`src/rtl/gal_vec_sequencer_if.sv`:
```
`default_nettype none
// ============================================================================
// gal_vec_sequencer_if : host control, vector ROM, DUT pin and status bundle
// Revision: 1.0
// ============================================================================
interface gal_vec_sequencer_if #(
  parameter int ADDR_W = 10,
  parameter int ERR_W  = 16
) ();
  logic              start;
  logic              abort;
  logic [ADDR_W-1:0] last_addr;

  logic [ADDR_W-1:0] rom_addr;
  logic              rom_rd;
  logic [11:0]       rom_val;
  logic [11:0]       rom_dc;
  logic [19:0]       rom_exp;

  logic [11:0]       dut_i;
  logic [9:0]        dut_o;
  logic [9:0]        dut_oz;

  logic              busy;
  logic              done;
  logic              aborted;
  logic              vec_fail;
  logic [9:0]        fail_mask;
  logic [ERR_W-1:0]  err_cnt;
  logic [ADDR_W-1:0] first_fail;
  logic              any_fail;

  modport master (
    input  start, abort, last_addr, rom_val, rom_dc, rom_exp, dut_o, dut_oz,
    output rom_addr, rom_rd, dut_i, busy, done, aborted, vec_fail,
           fail_mask, err_cnt, first_fail, any_fail
  );

  modport slave (
    output start, abort, last_addr, rom_val, rom_dc, rom_exp, dut_o, dut_oz,
    input  rom_addr, rom_rd, dut_i, busy, done, aborted, vec_fail,
           fail_mask, err_cnt, first_fail, any_fail
  );
endinterface
`default_nettype wire

```
`src/rtl/gal_vec_sequencer.sv`:
```
`default_nettype none
// ============================================================================
// gal_vec_sequencer : ROM-driven vector apply / settle / compare engine
// Revision: 1.0
// ============================================================================
module gal_vec_sequencer #(
  parameter int SETTLE_CYC = 15,
  parameter int ADDR_W     = 10,
  parameter int ERR_W      = 16
) (
  input wire logic            clk,
  input wire logic            rst,
  gal_vec_sequencer_if.master bus
);

  localparam logic [7:0] c_SETTLE_LOAD = 8'(SETTLE_CYC - 1);

  typedef enum logic [2:0] {
    ST_IDLE   = 3'd0,
    ST_FETCH  = 3'd1,
    ST_LOAD   = 3'd2,
    ST_SETTLE = 3'd3,
    ST_SAMPLE = 3'd4,
    ST_FIN    = 3'd5
  } state_t;

  state_t            state_q, state_d;
  logic [ADDR_W-1:0] addr_q, addr_d;
  logic [ADDR_W-1:0] last_q, last_d;
  logic [19:0]       exp_q, exp_d;
  logic [7:0]        cnt_q, cnt_d;
  logic [11:0]       drv_q, drv_d;
  logic [ERR_W-1:0]  err_q, err_d;
  logic [ADDR_W-1:0] first_q, first_d;
  logic              anyf_q, anyf_d;
  logic              abrt_q, abrt_d;
  logic [9:0]        mask_q, mask_d;
  logic              vf_q, vf_d;
  logic [9:0]        mismatch;
  logic              in_run;

  // Per-output compare against the 2-bit expected code captured at LOAD
  always_comb begin
    mismatch = '0;
    for (int k = 0; k < 10; k++) begin
      case (exp_q[2*k +: 2])
        2'b00:   mismatch[k] = bus.dut_oz[k] | bus.dut_o[k];
        2'b01:   mismatch[k] = bus.dut_oz[k] | ~bus.dut_o[k];
        2'b10:   mismatch[k] = ~bus.dut_oz[k];
        default: mismatch[k] = 1'b0;
      endcase
    end
  end

  assign in_run = (state_q == ST_FETCH) || (state_q == ST_LOAD) ||
                  (state_q == ST_SETTLE) || (state_q == ST_SAMPLE);

  always_comb begin
    state_d = state_q;
    addr_d  = addr_q;
    last_d  = last_q;
    exp_d   = exp_q;
    cnt_d   = cnt_q;
    drv_d   = drv_q;
    err_d   = err_q;
    first_d = first_q;
    anyf_d  = anyf_q;
    abrt_d  = abrt_q;
    mask_d  = mask_q;
    vf_d    = 1'b0;

    // Abort wins over everything, including a compare in SAMPLE
    if (in_run && bus.abort) begin
      state_d = ST_FIN;
      abrt_d  = 1'b1;
    end else begin
      case (state_q)
        ST_IDLE: begin
          if (bus.start) begin
            last_d  = bus.last_addr;
            err_d   = '0;
            anyf_d  = 1'b0;
            first_d = '0;
            abrt_d  = 1'b0;
            mask_d  = '0;
            addr_d  = '0;
            state_d = ST_FETCH;
          end
        end
        ST_FETCH: state_d = ST_LOAD;
        ST_LOAD: begin
          drv_d   = bus.rom_val & ~bus.rom_dc;
          exp_d   = bus.rom_exp;
          cnt_d   = c_SETTLE_LOAD;
          state_d = ST_SETTLE;
        end
        ST_SETTLE: begin
          if (cnt_q == 8'd0) state_d = ST_SAMPLE;
          else               cnt_d   = cnt_q - 8'd1;
        end
        ST_SAMPLE: begin
          mask_d = mismatch;
          if (|mismatch) begin
            vf_d = 1'b1;
            if (err_q != {ERR_W{1'b1}}) err_d = err_q + 1'b1;
            if (!anyf_q) begin
              first_d = addr_q;
              anyf_d  = 1'b1;
            end
          end
          if (addr_q == last_q) begin
            state_d = ST_FIN;
          end else begin
            addr_d  = addr_q + 1'b1;
            state_d = ST_FETCH;
          end
        end
        ST_FIN:  state_d = ST_IDLE;
        default: state_d = ST_IDLE;
      endcase
    end
  end

  always_ff @(posedge clk or posedge rst) begin
    if (rst) begin
      state_q <= ST_IDLE;
      addr_q  <= '0;
      last_q  <= '0;
      exp_q   <= '0;
      cnt_q   <= '0;
      drv_q   <= '0;
      err_q   <= '0;
      first_q <= '0;
      anyf_q  <= 1'b0;
      abrt_q  <= 1'b0;
      mask_q  <= '0;
      vf_q    <= 1'b0;
    end else begin
      state_q <= state_d;
      addr_q  <= addr_d;
      last_q  <= last_d;
      exp_q   <= exp_d;
      cnt_q   <= cnt_d;
      drv_q   <= drv_d;
      err_q   <= err_d;
      first_q <= first_d;
      anyf_q  <= anyf_d;
      abrt_q  <= abrt_d;
      mask_q  <= mask_d;
      vf_q    <= vf_d;
    end
  end

  assign bus.rom_addr   = addr_q;
  assign bus.rom_rd     = (state_q == ST_FETCH);
  assign bus.dut_i      = drv_q;
  assign bus.busy       = in_run;
  assign bus.done       = (state_q == ST_FIN);
  assign bus.aborted    = abrt_q;
  assign bus.vec_fail   = vf_q;
  assign bus.fail_mask  = mask_q;
  assign bus.err_cnt    = err_q;
  assign bus.first_fail = first_q;
  assign bus.any_fail   = anyf_q;

endmodule
`default_nettype wire

```
`src/flat_wrapper.sv`:
```
// flat-port wrapper written by rule: the top's interface ports become plain ports
module gal_vec_sequencer_flat 
#(
  parameter int SETTLE_CYC = 15,
  parameter int ADDR_W     = 10,
  parameter int ERR_W      = 16
)
  (clk, rst, bus_start, bus_abort, bus_last_addr, bus_rom_val, bus_rom_dc, bus_rom_exp, bus_dut_o, bus_dut_oz, bus_rom_addr, bus_rom_rd, bus_dut_i, bus_busy, bus_done, bus_aborted, bus_vec_fail, bus_fail_mask, bus_err_cnt, bus_first_fail, bus_any_fail);
  gal_vec_sequencer_if #(.ADDR_W(ADDR_W), .ERR_W(ERR_W)) bus_i ();
  input wire logic clk;
  input wire logic rst;
  input wire logic [$bits(bus_i.start)-1:0] bus_start;
  input wire logic [$bits(bus_i.abort)-1:0] bus_abort;
  input wire logic [$bits(bus_i.last_addr)-1:0] bus_last_addr;
  input wire logic [$bits(bus_i.rom_val)-1:0] bus_rom_val;
  input wire logic [$bits(bus_i.rom_dc)-1:0] bus_rom_dc;
  input wire logic [$bits(bus_i.rom_exp)-1:0] bus_rom_exp;
  input wire logic [$bits(bus_i.dut_o)-1:0] bus_dut_o;
  input wire logic [$bits(bus_i.dut_oz)-1:0] bus_dut_oz;
  output wire logic [$bits(bus_i.rom_addr)-1:0] bus_rom_addr;
  output wire logic [$bits(bus_i.rom_rd)-1:0] bus_rom_rd;
  output wire logic [$bits(bus_i.dut_i)-1:0] bus_dut_i;
  output wire logic [$bits(bus_i.busy)-1:0] bus_busy;
  output wire logic [$bits(bus_i.done)-1:0] bus_done;
  output wire logic [$bits(bus_i.aborted)-1:0] bus_aborted;
  output wire logic [$bits(bus_i.vec_fail)-1:0] bus_vec_fail;
  output wire logic [$bits(bus_i.fail_mask)-1:0] bus_fail_mask;
  output wire logic [$bits(bus_i.err_cnt)-1:0] bus_err_cnt;
  output wire logic [$bits(bus_i.first_fail)-1:0] bus_first_fail;
  output wire logic [$bits(bus_i.any_fail)-1:0] bus_any_fail;
  assign bus_i.start = bus_start;
  assign bus_i.abort = bus_abort;
  assign bus_i.last_addr = bus_last_addr;
  assign bus_i.rom_val = bus_rom_val;
  assign bus_i.rom_dc = bus_rom_dc;
  assign bus_i.rom_exp = bus_rom_exp;
  assign bus_i.dut_o = bus_dut_o;
  assign bus_i.dut_oz = bus_dut_oz;
  assign bus_rom_addr = bus_i.rom_addr;
  assign bus_rom_rd = bus_i.rom_rd;
  assign bus_dut_i = bus_i.dut_i;
  assign bus_busy = bus_i.busy;
  assign bus_done = bus_i.done;
  assign bus_aborted = bus_i.aborted;
  assign bus_vec_fail = bus_i.vec_fail;
  assign bus_fail_mask = bus_i.fail_mask;
  assign bus_err_cnt = bus_i.err_cnt;
  assign bus_first_fail = bus_i.first_fail;
  assign bus_any_fail = bus_i.any_fail;
  gal_vec_sequencer #(.SETTLE_CYC(SETTLE_CYC), .ADDR_W(ADDR_W), .ERR_W(ERR_W)) u_core (.clk(clk), .rst(rst), .bus(bus_i));
endmodule
```
`config.mk`:
```
export PLATFORM = ihp-sg13g2
export DESIGN_NAME = gal_vec_sequencer_flat
export DESIGN_NICKNAME = d
export VERILOG_FILES = /design/src/rtl/gal_vec_sequencer_if.sv /design/src/rtl/gal_vec_sequencer.sv /design/src/flat_wrapper.sv
export SDC_FILE = /design/constraint.sdc
export NUM_CORES = 1
export LEC_CHECK = 0
export BUFFER_PORTS_ARGS = -buffer_cell sg13g2_buf_4
export CORE_MARGIN = 35
export CORE_UTILIZATION = 46
export CTS_BUF_LIST = sg13g2_buf_8
export DETAILED_ROUTE_END_ITERATION = 8
export GPL_TIMING_DRIVEN = 0
export HOLD_SLACK_MARGIN = 0.06
export PLACE_DENSITY = 0.79
export SYNTH_ARGS = -nofsm -noshare
export SYNTH_HDL_FRONTEND = slang
export SYNTH_SLANG_ARGS = --single-unit
export TNS_END_PERCENT = 20
```
`constraint.sdc`:
```
create_clock -name clk -period 5.1 [get_ports clk]
set_input_delay 0.255 -clock clk [delete_from_list [all_inputs] [get_ports clk]]
set_output_delay 0.255 -clock clk [all_outputs]
set_load 0.05 [all_outputs]
```
`ihp-sg13g2_excerpts/config.mk`:
```
# From ihp-sg13g2/config.mk (excerpt)
# The design's config.mk overrides what is set with ?=.
export DONT_USE_CELLS += \
sg13g2_lgcp_1 \
sg13g2_sighold \
sg13g2_slgcp_1 \
sg13g2_dfrbp_2
export IO_PLACER_V ?= Metal2
export IO_PLACER_H ?= Metal3
export MIN_ROUTING_LAYER    ?= Metal2
export MAX_ROUTING_LAYER    ?= Metal5
```
`ihp-sg13g2_excerpts/tech.lef`:
```
# From ihp-sg13g2/lef/sg13g2_tech.lef (excerpt)
LAYER Metal1
  TYPE ROUTING ;
  DIRECTION HORIZONTAL ;
  PITCH 0.42 ;
  WIDTH 0.16 ;
END Metal1
LAYER Metal2
  TYPE ROUTING ;
  DIRECTION VERTICAL ;
  PITCH 0.48 ;
  WIDTH 0.20 ;
END Metal2
LAYER Metal3
  TYPE ROUTING ;
  DIRECTION HORIZONTAL ;
  PITCH 0.42 ;
  WIDTH 0.20 ;
END Metal3
LAYER Metal4
  TYPE ROUTING ;
  DIRECTION VERTICAL ;
  PITCH 0.48 ;
  WIDTH 0.20 ;
END Metal4
LAYER Metal5
  TYPE ROUTING ;
  DIRECTION HORIZONTAL ;
  PITCH 0.42 ;
  WIDTH 0.20 ;
END Metal5
# From ihp-sg13g2/lef/sg13g2_stdcell.lef (excerpt)
SITE CoreSite
  CLASS CORE ;
  SIZE 0.48 BY 3.78 ;
END CoreSite
```
`ihp-sg13g2_excerpts/setRC.tcl`:
```
# From ihp-sg13g2/setRC.tcl (excerpt)
# Resistance in kohm and capacitance in pF, per um of wire. Final timing uses extracted values instead.
set_layer_rc -layer Metal2 -resistance 2.53519E-03 -capacitance 1.69121E-04
set_layer_rc -layer Metal3 -resistance 1.54329E-03 -capacitance 1.82832E-04
set_layer_rc -layer Metal4 -resistance 6.31424E-04 -capacitance 1.66454E-04
set_layer_rc -layer Metal5 -resistance 6.84051E-04 -capacitance 8.57431E-05
set_wire_rc -signal -resistance 2.07259E-03 -capacitance 1.73072E-04
set_wire_rc -clock -resistance 2.48603E-03 -capacitance 1.44812E-04
```
`ihp-sg13g2_excerpts/cells.lib`:
```
/* Parts of the Liberty data used for synthesis and timing (excerpt, values as in the source). It
   holds, for a selection of cell families, the type with the most instances after synthesis of run
   1. Some cells of the worst setup path after layout of run 1 are included. Delay tables are given
   for some arcs of that path, cut to the rows and columns near its slews and loads. Of an arc's
   conditions, only those that set its delay on the path are kept. Everything else is left out. */
/* ihp-sg13g2/lib/sg13g2_stdcell_typ_1p20V_25C.lib */
library (sg13g2_stdcell_typ_1p20V_25C) {
  delay_model : table_lookup;
  capacitive_load_unit (1,pf);
  leakage_power_unit : "1pW";
  time_unit : "1ns";
  voltage_unit : "1V";
  nom_temperature : 25;
  nom_voltage : 1.2;
  operating_conditions (sg13g2_stdcell_typ_1p20V_25C) {
    process : 1;
    temperature : 25;
    voltage : 1.2;
  }
  lu_table_template (TIMING_DELAY_7x7ds1) {
    variable_1 : input_net_transition;
    variable_2 : total_output_net_capacitance;
  }
  cell (sg13g2_buf_1) {
    area : 7.2576;
    pin (X) {
      direction : "output";
      function : "A";
      max_capacitance : 0.3;
      timing () {
        related_pin : "A";
        timing_sense : positive_unate;
        timing_type : combinational;
        cell_fall (TIMING_DELAY_7x7ds1) {
          index_1 ("0.0186, 0.0966, 0.174");
          index_2 ("0.0234, 0.039, 0.0648");
          values ( \
            "0.107891, 0.142774, 0.200168", \
            "0.142136, 0.177085, 0.234525", \
            "0.163464, 0.198522, 0.256115" \
          );
        }
      }
    }
    pin (A) {
      direction : "input";
      capacitance : 0.00226339;
      rise_capacitance : 0.00229273;
      fall_capacitance : 0.00223405;
    }
  }
  cell (sg13g2_dfrbpq_1) {
    area : 48.9888;
    cell_leakage_power : 510.516;
    pin (Q) {
      direction : "output";
      function : "IQ";
      max_capacitance : 0.3;
    }
    pin (CLK) {
      direction : "input";
      capacitance : 0.00276968;
      rise_capacitance : 0.00296935;
      fall_capacitance : 0.00253673;
    }
    pin (D) {
      direction : "input";
      capacitance : 0.00141962;
      rise_capacitance : 0.00140953;
      fall_capacitance : 0.00142972;
    }
    pin (RESET_B) {
      direction : "input";
      capacitance : 0.00508666;
      rise_capacitance : 0.00509659;
      fall_capacitance : 0.00507838;
    }
    ff (IQ,IQN) {
      clear : "RESET_B'";
      clocked_on : "CLK";
      next_state : "D";
    }
  }
  cell (sg13g2_mux2_1) {
    area : 18.144;
    pin (X) {
      direction : "output";
      function : "(!S*A0)+(S*A1)";
      max_capacitance : 0.3;
      timing () {
        related_pin : "S";
        timing_sense : negative_unate;
        timing_type : combinational;
        when : "(A0 * !A1)";
        cell_fall (TIMING_DELAY_7x7ds1) {
          index_1 ("0.174, 0.3294");
          index_2 ("0.001, 0.0234, 0.039");
          values ( \
            "0.193266, 0.259153, 0.295551", \
            "0.223782, 0.289763, 0.326061" \
          );
        }
      }
    }
    pin (A0) {
      direction : "input";
      capacitance : 0.00278055;
      rise_capacitance : 0.00282301;
      fall_capacitance : 0.00273808;
    }
    pin (A1) {
      direction : "input";
      capacitance : 0.00288461;
      rise_capacitance : 0.0029269;
      fall_capacitance : 0.00284232;
    }
    pin (S) {
      direction : "input";
      capacitance : 0.00505031;
      rise_capacitance : 0.00509659;
      fall_capacitance : 0.00500403;
    }
  }
  cell (sg13g2_nand2_1) {
    area : 7.2576;
    cell_leakage_power : 81.2456;
    pin (Y) {
      direction : "output";
      function : "!(A*B)";
      max_capacitance : 0.3;
    }
    pin (A) {
      direction : "input";
      capacitance : 0.00288593;
      rise_capacitance : 0.00292764;
      fall_capacitance : 0.00284422;
    }
    pin (B) {
      direction : "input";
      capacitance : 0.00297812;
      rise_capacitance : 0.00309603;
      fall_capacitance : 0.0028602;
    }
  }
  cell (sg13g2_nand2_2) {
    area : 10.8864;
    pin (Y) {
      direction : "output";
      function : "!(A*B)";
      max_capacitance : 0.6;
      timing () {
        related_pin : "B";
        timing_sense : negative_unate;
        timing_type : combinational;
        cell_fall (TIMING_DELAY_7x7ds1) {
          index_1 ("0.0966, 0.174");
          index_2 ("0.001, 0.0468");
          values ( \
            "0.0573555, 0.170153", \
            "0.0707263, 0.201703" \
          );
        }
      }
    }
    pin (A) {
      direction : "input";
      capacitance : 0.00559162;
      rise_capacitance : 0.00568422;
      fall_capacitance : 0.00549903;
    }
    pin (B) {
      direction : "input";
      capacitance : 0.00571313;
      rise_capacitance : 0.00595231;
      fall_capacitance : 0.00547395;
    }
  }
  cell (sg13g2_nor3_2) {
    area : 16.3296;
    pin (Y) {
      direction : "output";
      function : "!(A+B+C)";
      max_capacitance : 0.6;
      timing () {
        related_pin : "A";
        timing_sense : negative_unate;
        timing_type : combinational;
        cell_rise (TIMING_DELAY_7x7ds1) {
          index_1 ("0.0966, 0.174");
          index_2 ("0.001, 0.0468");
          values ( \
            "0.0948904, 0.301871", \
            "0.109775, 0.323608" \
          );
        }
      }
    }
    pin (A) {
      direction : "input";
      capacitance : 0.00575969;
      rise_capacitance : 0.00569391;
      fall_capacitance : 0.00582547;
    }
    pin (B) {
      direction : "input";
      capacitance : 0.0057518;
      rise_capacitance : 0.00575015;
      fall_capacitance : 0.00575344;
    }
    pin (C) {
      direction : "input";
      capacitance : 0.00557185;
      rise_capacitance : 0.00574315;
      fall_capacitance : 0.00540054;
    }
  }
  cell (sg13g2_o21ai_1) {
    area : 9.072;
    cell_leakage_power : 126.64;
    pin (Y) {
      direction : "output";
      function : "!((A1+A2)*B1)";
      max_capacitance : 0.3;
      timing () {
        related_pin : "A1";
        timing_sense : negative_unate;
        timing_type : combinational;
        cell_rise (TIMING_DELAY_7x7ds1) {
          index_1 ("0.3294, 0.6408");
          index_2 ("0.001, 0.0234");
          values ( \
            "0.14018, 0.334521", \
            "0.177062, 0.419033" \
          );
        }
      }
    }
    pin (A1) {
      direction : "input";
      capacitance : 0.00337155;
      rise_capacitance : 0.00346418;
      fall_capacitance : 0.00327892;
    }
    pin (A2) {
      direction : "input";
      capacitance : 0.0033406;
      rise_capacitance : 0.00352754;
      fall_capacitance : 0.00315366;
    }
    pin (B1) {
      direction : "input";
      capacitance : 0.00320963;
      rise_capacitance : 0.00329962;
      fall_capacitance : 0.00311964;
    }
  }
}
```
---- Word-level counts from Yosys, hierarchy flattened ----
Index checks and enable logic that the tools add are counted.
W data, S select, Z words.
operators by class
  add/sub/neg operators ................... 3
  equal/unequal tests ..................... 35
  mux-type cells .......................... 36
  bitwise operators ....................... 43
  reductions and logical operators ........ 31
operators by type and width
  kind                     count
  $pmux W10 S2             3
  $mux W16                 3
  $mux W10                 4
  $pmux W16 S2             1
  $pmux W1 S3              10
  $not A1 Y1               21
  $eq A2 B1 Y1 const B     10
  $eq A2 B2 Y1 const B     10
  $logic_not A2 Y1         10
  $or A1 B1 Y1             20
  $add A16 B1 Y16 const B  1
  $ne A16 B16 Y1 const B   1
  $pmux W8 S2              1
  $pmux W3 S5              1
  $and A12 B12 Y12         1
  $mux W3                  4
  $ne A2 B2 Y1 const B     6
  $not A12 Y12             1
  $add A10 B1 Y10 const B  1
  $eq A10 B10 Y1           1
  $reduce_and A5 Y1        2
  $reduce_or A10 Y1        1
  $reduce_and A3 Y1        3
  $logic_not A8 Y1         1
  15 further kinds         31
word-level totals
  bits in registers ....................... 102
  input bits .............................. 78
  output and inout port bits .............. 64
  word-level logic and storage cells ...... 160

---- Depth between registers and ports, before layout ----
Gate-level depths: netlist of run 1.
  depth after elaboration ................. 7
  gate-level depth with buffers ........... 10

---- Worst setup path before layout of run 1 ----
No wires, ideal clock.
  path type ............................... reg-to-reg
  start point ............................. register u_core.err_q[0], in the netlist u_core.bus.err_cnt[0]
  end point ............................... register u_core.err_q[1], in the netlist u_core.bus.err_cnt[1]
  setup time .............................. 120 ps
  arrival time ............................ 1342 ps
  setup slack ............................. 3638 ps
  cell stages (with the launch flop) ...... 9
  path buffers ............................ 2
  period minus slack after synthesis ...... 1462 ps
  cell sequence ........................... dfrbpq_1 -> buf_4 -> nand4_1 -> or2_1 -> buf_2 -> o21ai_1 -> or4_1 -> a21oi_1 -> a21o_1
on the way
  cells in the longest elaborated chain, start to end .. 4
  elaborated cells between the ends (all ways) .. 7
  those cells by class .................... add/sub: 1; eq/ne: 2; mux: 3; reduce/logical: 1
RTL lines
  what                    line                      source
  from (decl)             gal_vec_sequencer.sv:33   logic [ERR_W-1:0] err_q, err_d;
  from (signal assigned)  gal_vec_sequencer.sv:145  err_q <= err_d;
  $add A16 B1 Y16         gal_vec_sequencer.sv:105  if (err_q != {ERR_W{1'b1}}) err_d = err_q + 1'b1;
  $mux W16                gal_vec_sequencer.sv:105
  $mux W16                gal_vec_sequencer.sv:103  if (|mismatch) begin
  $pmux W16 S2            gal_vec_sequencer.sv:77   case (state_q)
Several ways; a longest one is shown, not always the timed one. The select of a mux whose other input is x is not followed.
A chain may end at the register's enable or synchronous reset.

---- Final worst setup path of run 1 ----
  start point ............................. register u_core.state_q[0]
  end point ............................... register u_core.first_q[7], in the netlist u_core.bus.first_fail[7]
on the way
  cells in the longest elaborated chain, start to end .. 7
  elaborated cells between the ends (all ways) .. 16
  those cells by class .................... eq/ne: 7; mux: 1; bitwise: 1; reduce/logical: 7
RTL lines
  what                                          line                      source
  from (decl)                                   gal_vec_sequencer.sv:27   state_t state_q, state_d;
  from (signal assigned)                        gal_vec_sequencer.sv:139  state_q <= state_d;
  $eq A3 B1 Y1 or $eq A3 B2 Y1 (tied branches)  gal_vec_sequencer.sv:55   assign in_run = (state_q == ST_FETCH) || (state_q == ST_LOAD) ||
  $logic_or A1 B1 Y1 (2 in a row)               gal_vec_sequencer.sv:55
  $logic_or A1 B1 Y1                            gal_vec_sequencer.sv:56   (state_q == ST_SETTLE) || (state_q == ST_SAMPLE);
  $logic_and A1 B1 Y1                           gal_vec_sequencer.sv:73   if (in_run && bus.abort) begin
  $not A1 Y1 (no source line)                   -
  $reduce_and A5 Y1 (no source line)            -
  to (signal assigned)                          gal_vec_sequencer.sv:146  first_q <= first_d;
  to (decl)                                     gal_vec_sequencer.sv:34   logic [ADDR_W-1:0] first_q, first_d;
Several ways; a longest one is shown, not always the timed one.

---- Cells and area after synthesis of run 1, for the excerpt's cell types ----
instances and area
  cell type         count  total area (um^2)
  dfrbpq_1          102    4996.9
  o21ai_1           70     635.0
  nand2_1           45     326.6
  mux2_1            40     725.8
  buf_1             25     181.4
  nor3_2            2      32.7
  nand2_2           1      10.9
  other types (26)  296    2850.2
  all cells         581    9759.4

---- Cell delays on the worst setup path of the routed design of run 1 ----
Extracted parasitics: loads include the wires, and delays are computed at the effective capacitance, not at the whole load.
launch
  path type ............................... reg-to-reg
  clock arrival at the launching flip-flop .. 0.2329 ns
arcs
  cell type  timing arc  edge in and out  wire delay to the input (ns)  input slew (ns)  fanout  output load (pF)  cell delay (ns)  output arrival (ns)
  dfrbpq_1   CLK to Q    rise to fall     0.0000                        0.0356           1       0.0111            0.1871           0.4200
  buf_8      A to X      fall to fall     0.0002                        0.0426           3       0.0108            0.0779           0.4982
  buf_1      A to X      fall to fall     0.0001                        0.0205           8       0.0366            0.1381           0.6364
  nor2_2     A to Y      fall to rise     0.0002                        0.1185           6       0.0371            0.1845           0.8211
  nand2_2    B to Y      rise to fall     0.0008                        0.1697           1       0.0043            0.0793           0.9012
  buf_4      A to X      fall to fall     0.0000                        0.0522           3       0.0222            0.0931           0.9944
  buf_1      A to X      fall to fall     0.0004                        0.0317           8       0.0494            0.1711           1.1659
  nor3_2     A to Y      fall to rise     0.0014                        0.1574           1       0.0047            0.1237           1.2910
  nand4_1    D to Y      rise to fall     0.0000                        0.0741           4       0.0303            0.3350           1.6261
  o21ai_1    A1 to Y     fall to rise     0.0009                        0.3676           1       0.0111            0.2346           1.8615
  buf_8      A to X      rise to rise     0.0002                        0.1754           3       0.0174            0.1253           1.9870
  buf_1      A to X      rise to rise     0.0002                        0.0296           8       0.0556            0.2093           2.1964
  mux2_1     S to X      rise to fall     0.0014                        0.2309           1       0.0040            0.2132           2.4110
at the end point
  arrival time ............................ 2.4110 ns
  data required time ...................... 5.2131 ns
  setup slack ............................. 2.8020 ns

==> impl_metrics.py, run 1 <==
metrics = {
    "worst_setup_path": {
        "cpMaxStageDelayCell": "nand4_1",
        "r2r_start": "u_core.state_q[0]",
        "cp_top_family": "buffers and inverters",
        "reg2reg_to": "u_core.bus.first_fail[7]",
        "startpoint": "u_core.state_q[0]",
        "critical_path.startpoint_type": "flop",
        "critical_path_class": "reg2reg",
        "critPathCaptureType": "flop",
        "critPathCapture": "u_core.bus.first_fail[7]",
        "r2r_setup_slack_ns": 2.80,
        "crit_arrival_ns": 2.41,
        "worstPathRequired_ns": 5.21,
        "crit_fanout": 8,
        "r2r_cells": 12,
        "crit_chain": "buf_8 > buf_1 > nor2_2 > nand2_2 > buf_4 > buf_1 > nor3_2 > nand4_1 > o21ai_1 > buf_8 > buf_1 > mux2_1",
        "path_buf_inv": 6,
        "cpPeakStageDelay_ns": 0.34,
        "crit_top_cell": "buf_1",
        "cp.depth": 12,
    },
    "sta": {
        "slew_headroom_pct": 85.3,
        "fanout_violations": 1,
        "tightest_slew_ns": 0.368,
        "min_period_ns": 2.30,
        "whs_ns": 0.191,
        "finalClockSkew_ns": 0.00501,
        "slew_viol_final": 0,
        "post-route-period-util_pct": 45.1,
        "finalSetupViolCount": 0,
        "max_freq_mhz": 435,
        "tns_ns": 0,
        "rsz0062_at_grt": "false",
        "hold_viol": 0,
    },
    "final_layout": {
        "multi_input_area_sq_um": 4210,
        "antenna_cells": 0,
        "syn2layout_area_growth_pct": 28.5,
        "nets": 857,
        "drive_above_1_share_pct": 22.4,
        "seq_area_sq_um": 5000,
        "fillers": 1041,
    },
    "drt": {
        "wl_metal2_mm": 12.0,
        "drt_iter0_drc": 281,
        "vias_per_cell": 6.34,
        "drc_errors": 0,
        "drt_pass1_iterations": 4,
        "num_vias": 4993,
        "dr_wl_metal3_mm": 12.4,
        "antenna_left": 0,
        "avgRoutedWirePerCell_um": 32.3,
        "drt-total-wl_mm": 25.4,
        "wl_metal4_um": 930,
    },
    "floorplan": {
        "dieArea_sq_um": 46500,
        "die_h_um": 216,
        "tapCellCount": 0,
        "io-pin-count": 142,
        "core_sq_um": 20300,
        "rows": 37,
        "start_util_pct": 48.0,
        "die_x_um": 216,
    },
    "power_and_ir_drop": {
        "p_leak_nw": 577,
        "power_density_nw_per_um2": 246,
        "vdd_drop_max_mv": 4.46,
    },
    "clock_network": {
        "cts_resized": 0,
        "path_clk_slew_ns": 0.04,
        "h-tree-depth": 4,
        "clockBufferDepth": 2,
        "cts_setup_buffers": 0,
        "numCtsBuffers": 17,
        "cts.sinks": 102,
        "cts_hold_buffers": 0,
        "clk_latency_ns": 0.23,
        "cts_tree": "built",
        "cts_root_buffer": "buf_8",
    },
    "logic_synthesis": {
        "syn_inst": 581,
        "ys_seq_area_share_pct": 51.2,
        "syn_avg_cell_area_sq_um": 16.8,
        "ys_ff_latch": 102,
        "ys_warn_count": 1,
        "netlist_area_sq_um": 9760,
        "syn_nets": 659,
        "netlist-cell-type-count": 33,
    },
    "run": {
        "drv_cap": 0,
    },
    "place": {
        "gp_congestion": 0.596,
        "dp_hpwl_mm": 21.0,
        "port_buffers": 141,
    },
    "min_path": {
        "hp-class": "in2reg",
    },
    "global_routing": {
        "grt_pass1_wl_mm": 37.3,
        "grt-ovfl-total": 0,
        "grt_pass1_vias": 5085,
        "gr-usage-all-layers_pct": 7.23,
        "antenna_found_initial": 0,
        "grt_max_degree": 17,
    },
    "status": {
        "violations": "max-fanout violations",
        "status": "complete, but fails checks",
    },
}
-- tightest hold or removal path, cell delays in order --
cell,delay [ns]
buf_4,0.06
nand2b_1,0.04
o21ai_1,0.05
-- final cells by class --
class,count,share of cell area [%]
sequential,102,39.9
timing repair buffer,179,18.5
inverter,43,1.87
buffer,34,2.53
clock buffer,17,3.20
multi-input combinational,402,33.6
clock inverter,10,0.434
-- Yosys cell counts --
master	n	area, sq um
buf_1	25	181
nor3_1	30	272
nor2b_1	5	45.4
o21ai_1	70	635
nor4_1	11	120
nand2_2	1	10.9
xor2_1	1	14.5
or4_1	8	116
a22oi_1	6	65.1
xnor2_1	20	290
and2_1	9	81.6
nor4_2	2	43.5
a21o_1	2	25.4
mux2_1	40	726
nand4_1	12	131
inv_1	43	234
or2_1	3	27.2
nand2_1	45	327
nor3_2	2	32.7
and4_1	3	43.5
nand3_1	18	163
or3_1	4	50.8
a221oi_1	6	87.1
dfrbpq_1	102	5000
and3_1	6	76.2
nor2_2	2	21.8
a21oi_2	2	29.0
a21oi_1	26	236
buf_8	3	70.8
buf_2	4	36.3
nand2b_1	26	236
buf_4	2	29.0
nor2_1	42	305
-- power breakdown --
part | switching (mW) | internal [mW]
registers | 0.123 | 1.46
clock network | 0.205 | 0.249
logic | 0.624 | 0.426
-- layout by cell type, fill, tap and decap left out, types with 8 or more instances in the layout --
| cell type | netlist | final |
|---|---|---|
| a21oi_1 | 26 | 26 |
| and2_1 | 9 | 9 |
| buf_1 | 25 | 63 |
| buf_4 | 2 | 143 |
| buf_8 | 3 | 20 |
| dfrbpq_1 | 102 | 102 |
| inv_1 | 43 | 53 |
| mux2_1 | 40 | 40 |
| nand2_1 | 45 | 45 |
| nand2b_1 | 26 | 26 |
| nand3_1 | 18 | 18 |
| nand4_1 | 12 | 12 |
| nor2_1 | 42 | 42 |
| nor3_1 | 30 | 30 |
| nor4_1 | 11 | 11 |
| o21ai_1 | 70 | 70 |
| or4_1 | 8 | 8 |
| xnor2_1 | 20 | 20 |
-- flip-flops by register name, indices dropped and copies added, names as in the netlist, 8 cells and up --
register,flops
u_core.exp_q,20
u_core.bus.err_cnt,16
u_core.bus.dut_i,12
u_core.bus.fail_mask,10
u_core.bus.first_fail,10
u_core.bus.rom_addr,10
u_core.last_q,10
u_core.cnt_q,8
-- metal layers --
layer   track usage, %  share of wire (%)
Metal2            16.5                 47
Metal3            12.7                 49
Metal4          0.0944                3.7
Metal5               0              0.067
-- cells by family after synthesis --
family | Yosys count | share of synthesized area (%)
compound gates | 112 | 11.0
mux | 40 | 7.44
flops | 102 | 51.2
buf+inv | 77 | 5.65
simple gates | 229 | 21.5
xor+xnor | 21 | 3.12
-- worst min-delay path by stage --
stage | startpoint | to | slack (ns) | cells past startpoint
finish | bus_rom_val[4] | u_core.bus.dut_i[4] | 0.19 | 3
detailed placement | u_core.cnt_q[7] | u_core.cnt_q[7] | 0.27 | 1
global placement | u_core.cnt_q[7] | u_core.cnt_q[7] | 0.27 | 1
floorplan | u_core.cnt_q[7] | u_core.cnt_q[7] | 0.26 | 1
global route | bus_rom_val[4] | u_core.bus.dut_i[4] | 0.17 | 3
CTS | bus_rom_val[4] | u_core.bus.dut_i[4] | 0.18 | 3
-- per-stage QoR --
step | instances | setup slack, ns | total power, mW | utilization (%) | instance area, sq um
final | 787 | 2.80 | 3.08 | 61.6 | 12500
after global placement | 722 | 2.17 | 2.58 | 58.0 | 11800
after CTS | 787 | 2.79 | 3.10 | 61.6 | 12500
after detailed placement | 760 | 2.80 | 2.65 | 59.4 | 12100
after global routing | 787 | 2.63 | 3.22 | 61.6 | 12500
after floorplan | 581 | 2.88 | 2.24 | - | 9760
Power figures use the tool's default switching activity.
==> run 2: changes to the inputs <==
Clock period 5.1 ns to 2.4 ns, I/O delays scaled along.
==> run 2 against run 1 <==
Against the previous run: the run still ends with max-fanout violations unresolved; sequential share of layout area is 1.2 points lower; register-to-register slack lost 2.5 ns; first-iteration DRC count fell by 0.36%; via count up 2.8%; largest cell class unchanged; highest routed layer unchanged.
==> impl_metrics.py, run 2 (synthesis gave the netlist of run 1 again) <==
metrics = {
    "drt": {
        "antenna_left": 0,
        "drt-total-wl_mm": 26.6,
        "vias_per_cell": 6.32,
        "drt_iter0_drc": 280,
        "avgRoutedWirePerCell_um": 32.7,
        "drc_errors": 0,
        "drt_pass1_iterations": 5,
        "num_vias": 5135,
    },
    "global_routing": {
        "grtUsagemetal2_pct": 17.1,
        "gr-usage-all-layers_pct": 7.35,
        "grt_pass1_wl_mm": 37.9,
        "grt_pass1_vias": 5114,
        "grtUsagemetal4_pct": 0.0944,
        "grt-ovfl-total": 0,
        "use_metal3_pct": 12.6,
        "grt_max_degree": 17,
        "antenna_found_initial": 0,
        "busiest_layer": "Metal2",
    },
    "floorplan": {
        "dieArea_sq_um": 46500,
        "die_h_um": 216,
        "core_sq_um": 20300,
        "io-pin-count": 142,
        "tapCellCount": 0,
        "rows": 37,
        "start_util_pct": 48.0,
        "die_x_um": 216,
    },
    "run": {
        "drv_cap": 0,
    },
    "final_layout": {
        "layout_commonest_cell": "buf_4",
        "fillers": 1001,
        "final_cell_mix": "144 x buf_4, 102 x dfrbpq_1, 70 x o21ai_1, 64 x buf_1, 53 x inv_1",
        "nets": 882,
        "antenna_cells": 0,
        "syn2layout_area_growth_pct": 32.5,
        "drive_above_1_share_pct": 21.8,
        "fin_cells": 812,
        "largest_register_ffs": 20,
        "max_flop_register": "u_core.exp_q",
        "final_util_pct": 63.6,
    },
    "sta": {
        "post-route-period-util_pct": 88.7,
        "fanout_violations": 1,
        "tightest_slew_ns": 0.356,
        "max_freq_mhz": 470,
        "min_period_ns": 2.13,
        "rsz0062_at_grt": "false",
        "finalSetupViolCount": 0,
        "setup_ws_ns": 0.271,
        "hold_viol": 0,
        "slew_viol_final": 0,
        "finalClockSkew_ns": 0.00509,
        "tns_ns": 0,
        "slew_headroom_pct": 85.8,
    },
    "place": {
        "dp_slack_ns": 0.0990,
        "dp_hpwl_mm": 21.0,
        "gp_congestion": 0.596,
        "port_buffers": 141,
        "dpl.cell_count": 760,
    },
    "clock_network": {
        "h-tree-depth": 4,
        "cts_tree": "built",
        "path_clk_slew_ns": 0.04,
        "cts_root_buffer": "buf_8",
        "cts_resized": 0,
        "clockBufferDepth": 2,
        "cts.sinks": 102,
        "clk_latency_ns": 0.23,
        "numCtsBuffers": 17,
    },
    "worst_setup_path": {
        "crit_top_cell": "buf_1",
        "worstPathRequired_ns": 2.51,
        "cpMaxStageDelayCell": "buf_1",
        "cpPeakStageDelay_ns": 0.21,
        "path_buf_inv": 7,
        "crit_fanout": 8,
        "cp_top_family": "buffers and inverters",
        "critPathCaptureType": "flop",
        "critical_path_class": "reg2reg",
        "crit_arrival_ns": 2.24,
        "crit_chain": "buf_8 > buf_1 > nor2_2 > nand2_2 > buf_4 > buf_1 > nor3_2 > nand4_1 > buf_4 > o21ai_1 > buf_8 > buf_1 > mux2_1",
        "r2r_start": "u_core.state_q[0]",
        "r2r_setup_slack_ns": 0.27,
        "reg2reg_to": "u_core.bus.first_fail[7]",
        "r2r_cells": 13,
        "critical_path.startpoint_type": "flop",
    },
    "min_path": {
        "min_from": "bus_rom_val[6]",
        "hp-class": "in2reg",
        "whs_path_depth": 3,
        "hold_end": "u_core.bus.dut_i[6]",
    },
    "status": {
        "status": "complete, but fails checks",
        "violations": "max-fanout violations",
    },
    "power_and_ir_drop": {
        "power_density_nw_per_um2": 510,
        "total_power_mw": 6.59,
        "p_leak_nw": 564,
        "vdd_drop_max_mv": 9.47,
    },
}
==> run 2: cell types whose count changed in the layout (fill, tap and decap cells not counted) <==
cell and change:
buf_4 +1, dlygate4sd3_1 +23, buf_1 +1
==> run 2: layout make-up <==
type	count	area, sq um	area share [%]
Buffer	34	318	2.45
Clock buffer	17	401	3.10
Clock inverter	10	54.4	0.421
Inverter	43	234	1.81
Multi-Input combinational cell	402	4210	32.6
Sequential cell	102	5000	38.6
Timing Repair Buffer	204	2720	21.0
==> run 2: metrics by stage <==
step,hold WS (ns),cell area (sq um)
floorplan,0.229,9760
global placement,0.268,11800
detailed placement,0.275,12100
CTS,0.0606,12700
global route,0.0608,12900
finish,0.0755,12900
==> run 2: worst max path at each step <==
stage | depth (start not counted) | slack (ns) | endpoint | startpoint
finish | 13 | 0.27 | u_core.bus.first_fail[7] | u_core.state_q[0]
global route | 13 | 0.12 | u_core.bus.first_fail[9] | u_core.state_q[0]
CTS | 12 | 0.09 | u_core.bus.first_fail[7] | u_core.state_q[0]
detailed placement | 12 | 0.1 | u_core.bus.first_fail[4] | u_core.state_q[0]
global placement | 2 | -0.40 | u_core.bus.vec_fail | rst
floorplan | 1 | 0.32 | u_core.bus.aborted | rst
==> run 2: report_power, final <==
part	switching, mW	internal [mW]
Clock	0.437	0.529
Sequential	0.266	3.09
Combinational	1.34	0.925
==> run 2: metal layers <==
layer	up-vias	wire length, um
Metal4	10	954
Metal1	2551	-
Metal2	2382	13000
Metal5	-	27
Metal3	192	12500
==> run 2: tightest hold or removal path, cell delays in order <==
cell	delay, ns
buf_4	0.06
nand2b_1	0.04
o21ai_1	0.06
==> run 2: timing repair <==
action / 4_1_cts / 5_1_grt
setup buffers: 0 / 2
endpoints found under the hold margin: 11 / 12
setup endpoints to repair: 0 / 8
hold buffers: 11 / 12
==> run 3: changes to the inputs <==
Settings changed: CORE_MARGIN 35 to 20.
==> run 3 against run 2 <==
Against the previous run: the flow still finishes with violations (max-fanout violations); clock-buffer cell count did not move; core utilization fell by 0.071 points; wire length fell by 10%; worst hold slack improved by 0.0022 ns; largest power group unchanged.
==> impl_metrics.py, run 3 (synthesis gave the netlist of run 1 again) <==
metrics = {
    "status": {
        "status": "complete, but fails checks",
        "violations": "max-fanout violations",
    },
    "place": {
        "port_buffers": 141,
        "placed_cell_area_sq_um": 12100,
        "dp_hpwl_mm": 18.5,
        "gp_congestion": 0.605,
    },
    "drt": {
        "num_vias": 5082,
        "vias_per_cell": 6.27,
        "drc_errors": 0,
        "dr_wl_metal3_mm": 10.8,
        "wl_metal4_mm": 1.44,
        "drt_iter0_drc": 332,
        "antenna_left": 0,
        "highest_layer": "Metal5",
        "wl_metal2_mm": 11.5,
        "drt_pass1_iterations": 5,
        "drt-total-wl_mm": 23.8,
        "avgRoutedWirePerCell_um": 29.3,
    },
    "sta": {
        "hold_viol": 0,
        "post-route-period-util_pct": 92.6,
        "tns_ns": 0,
        "min_period_ns": 2.22,
        "finalSetupViolCount": 0,
        "max_freq_mhz": 450,
        "tightest_slew_ns": 0.355,
        "fanout_violations": 1,
        "rsz0062_at_grt": "false",
        "finalClockSkew_ns": 0.00885,
        "whs_ns": 0.0777,
        "slew_viol_final": 0,
        "slew_headroom_pct": 85.8,
    },
    "floorplan": {
        "tapCellCount": 0,
        "dieArea_sq_um": 34500,
        "die_x_um": 186,
        "rows": 37,
        "start_util_pct": 48.0,
        "die_h_um": 186,
        "core_sq_um": 20300,
        "io-pin-count": 142,
    },
    "worst_setup_path": {
        "r2r_setup_slack_ns": 0.18,
        "cpMaxStageDelayCell": "nand4_1",
        "cpPeakStageDelay_ns": 0.31,
        "worstPathRequired_ns": 2.52,
        "r2r_start": "u_core.state_q[0]",
        "crit_chain": "buf_8 > buf_1 > nor2_2 > nand2_2 > buf_4 > buf_1 > nor3_2 > nand4_1 > o21ai_1 > buf_8 > buf_1 > mux2_1",
        "r2r_cells": 12,
        "reg2reg_to": "u_core.bus.first_fail[5]",
        "crit_fanout": 8,
        "critPathCaptureType": "flop",
        "crit_arrival_ns": 2.34,
        "critical_path.startpoint_type": "flop",
        "crit_top_cell": "buf_1",
        "path_buf_inv": 6,
        "critical_path_class": "reg2reg",
        "cp_top_family": "buffers and inverters",
    },
    "power_and_ir_drop": {
        "power_density_nw_per_um2": 506,
        "p_leak_nw": 567,
        "vdd_drop_max_mv": 16.0,
        "total_power_mw": 6.54,
    },
    "global_routing": {
        "antenna_found_initial": 0,
        "grt-ovfl-total": 0,
        "grt_pass1_vias": 5013,
        "grt_pass1_wl_mm": 35.8,
        "gr-usage-all-layers_pct": 9.27,
        "grt_max_degree": 17,
    },
    "min_path": {
        "hp-class": "in2reg",
        "whs_path_depth": 2,
        "min_from": "bus_rom_exp[15]",
        "hold_end": "u_core.exp_q[15]",
    },
    "clock_network": {
        "cts_root_buffer": "buf_8",
        "numCtsBuffers": 17,
        "clockBufferDepth": 2,
        "h-tree-depth": 4,
        "cts_tree": "built",
        "cts_setup_buffers": 0,
        "cts.sinks": 102,
        "clk_latency_ns": 0.24,
        "path_clk_slew_ns": 0.03,
    },
    "final_layout": {
        "largest_register_ffs": 20,
        "final_cell_area_sq_um": 12900,
        "max_flop_register": "u_core.exp_q",
        "final_cell_mix": "143 x buf_4, 102 x dfrbpq_1, 70 x o21ai_1, 64 x buf_1, 53 x inv_1",
        "drive_above_1_share_pct": 21.7,
        "layout_commonest_cell": "buf_4",
        "nets": 881,
        "syn2layout_area_growth_pct": 32.4,
        "final_util_pct": 63.5,
        "antenna_cells": 0,
    },
    "run": {
        "drv_cap": 0,
    },
}
[run 3: stage by stage]
step / std cells / setup WS (ns)
floorplan: 581 / 0.317
global placement: 722 / -0.376
detailed placement: 761 / 0.162
CTS: 796 / 0.168
global route: 811 / 0.0691
finish: 811 / 0.178
[run 3: power by group]
part	switching, mW	internal, mW
logic	1.31	0.924
clock network	0.424	0.529
registers	0.267	3.09
total	2.00	4.55
[run 3: metal layers]
metal	global-route usage [%]	vias up
Metal4	0.328	8
Metal1	-	2543
Metal2	22.7	2253
Metal5	0	-
Metal3	15.0	278
[run 3: area by class of cell]
cell class | instances | area [sq um]
Fill cell | 995 | 7420
Multi-Input combinational cell | 402 | 4210
Inverter | 43 | 234
Buffer | 34 | 318
Sequential cell | 102 | 5000
Clock buffer | 17 | 401
Clock inverter | 10 | 54.4
Timing Repair Buffer | 203 | 2710
[run 3: worst max path at each step]
| stage | from | endpoint | slack [ns] | cells after the start |
|---|---|---|---|---|
| 2_1_floorplan | rst | u_core.bus.aborted | 0.32 | 1 |
| 3_3_place_gp | rst | u_core.bus.err_cnt[0] | -0.38 | 2 |
| 3_5_place_dp | u_core.state_q[0] | u_core.bus.first_fail[5] | 0.16 | 12 |
| 4_1_cts | u_core.state_q[0] | u_core.bus.first_fail[5] | 0.17 | 12 |
| 5_1_grt | u_core.state_q[0] | u_core.bus.first_fail[7] | 0.07 | 12 |
| 6_report | u_core.state_q[0] | u_core.bus.first_fail[5] | 0.18 | 12 |
[run 3: timing repair]
item | in CTS | in global routing
hold buffers | 8 | 15
endpoints found under the hold margin | 8 | 15
gates resized for setup | 0 | 0
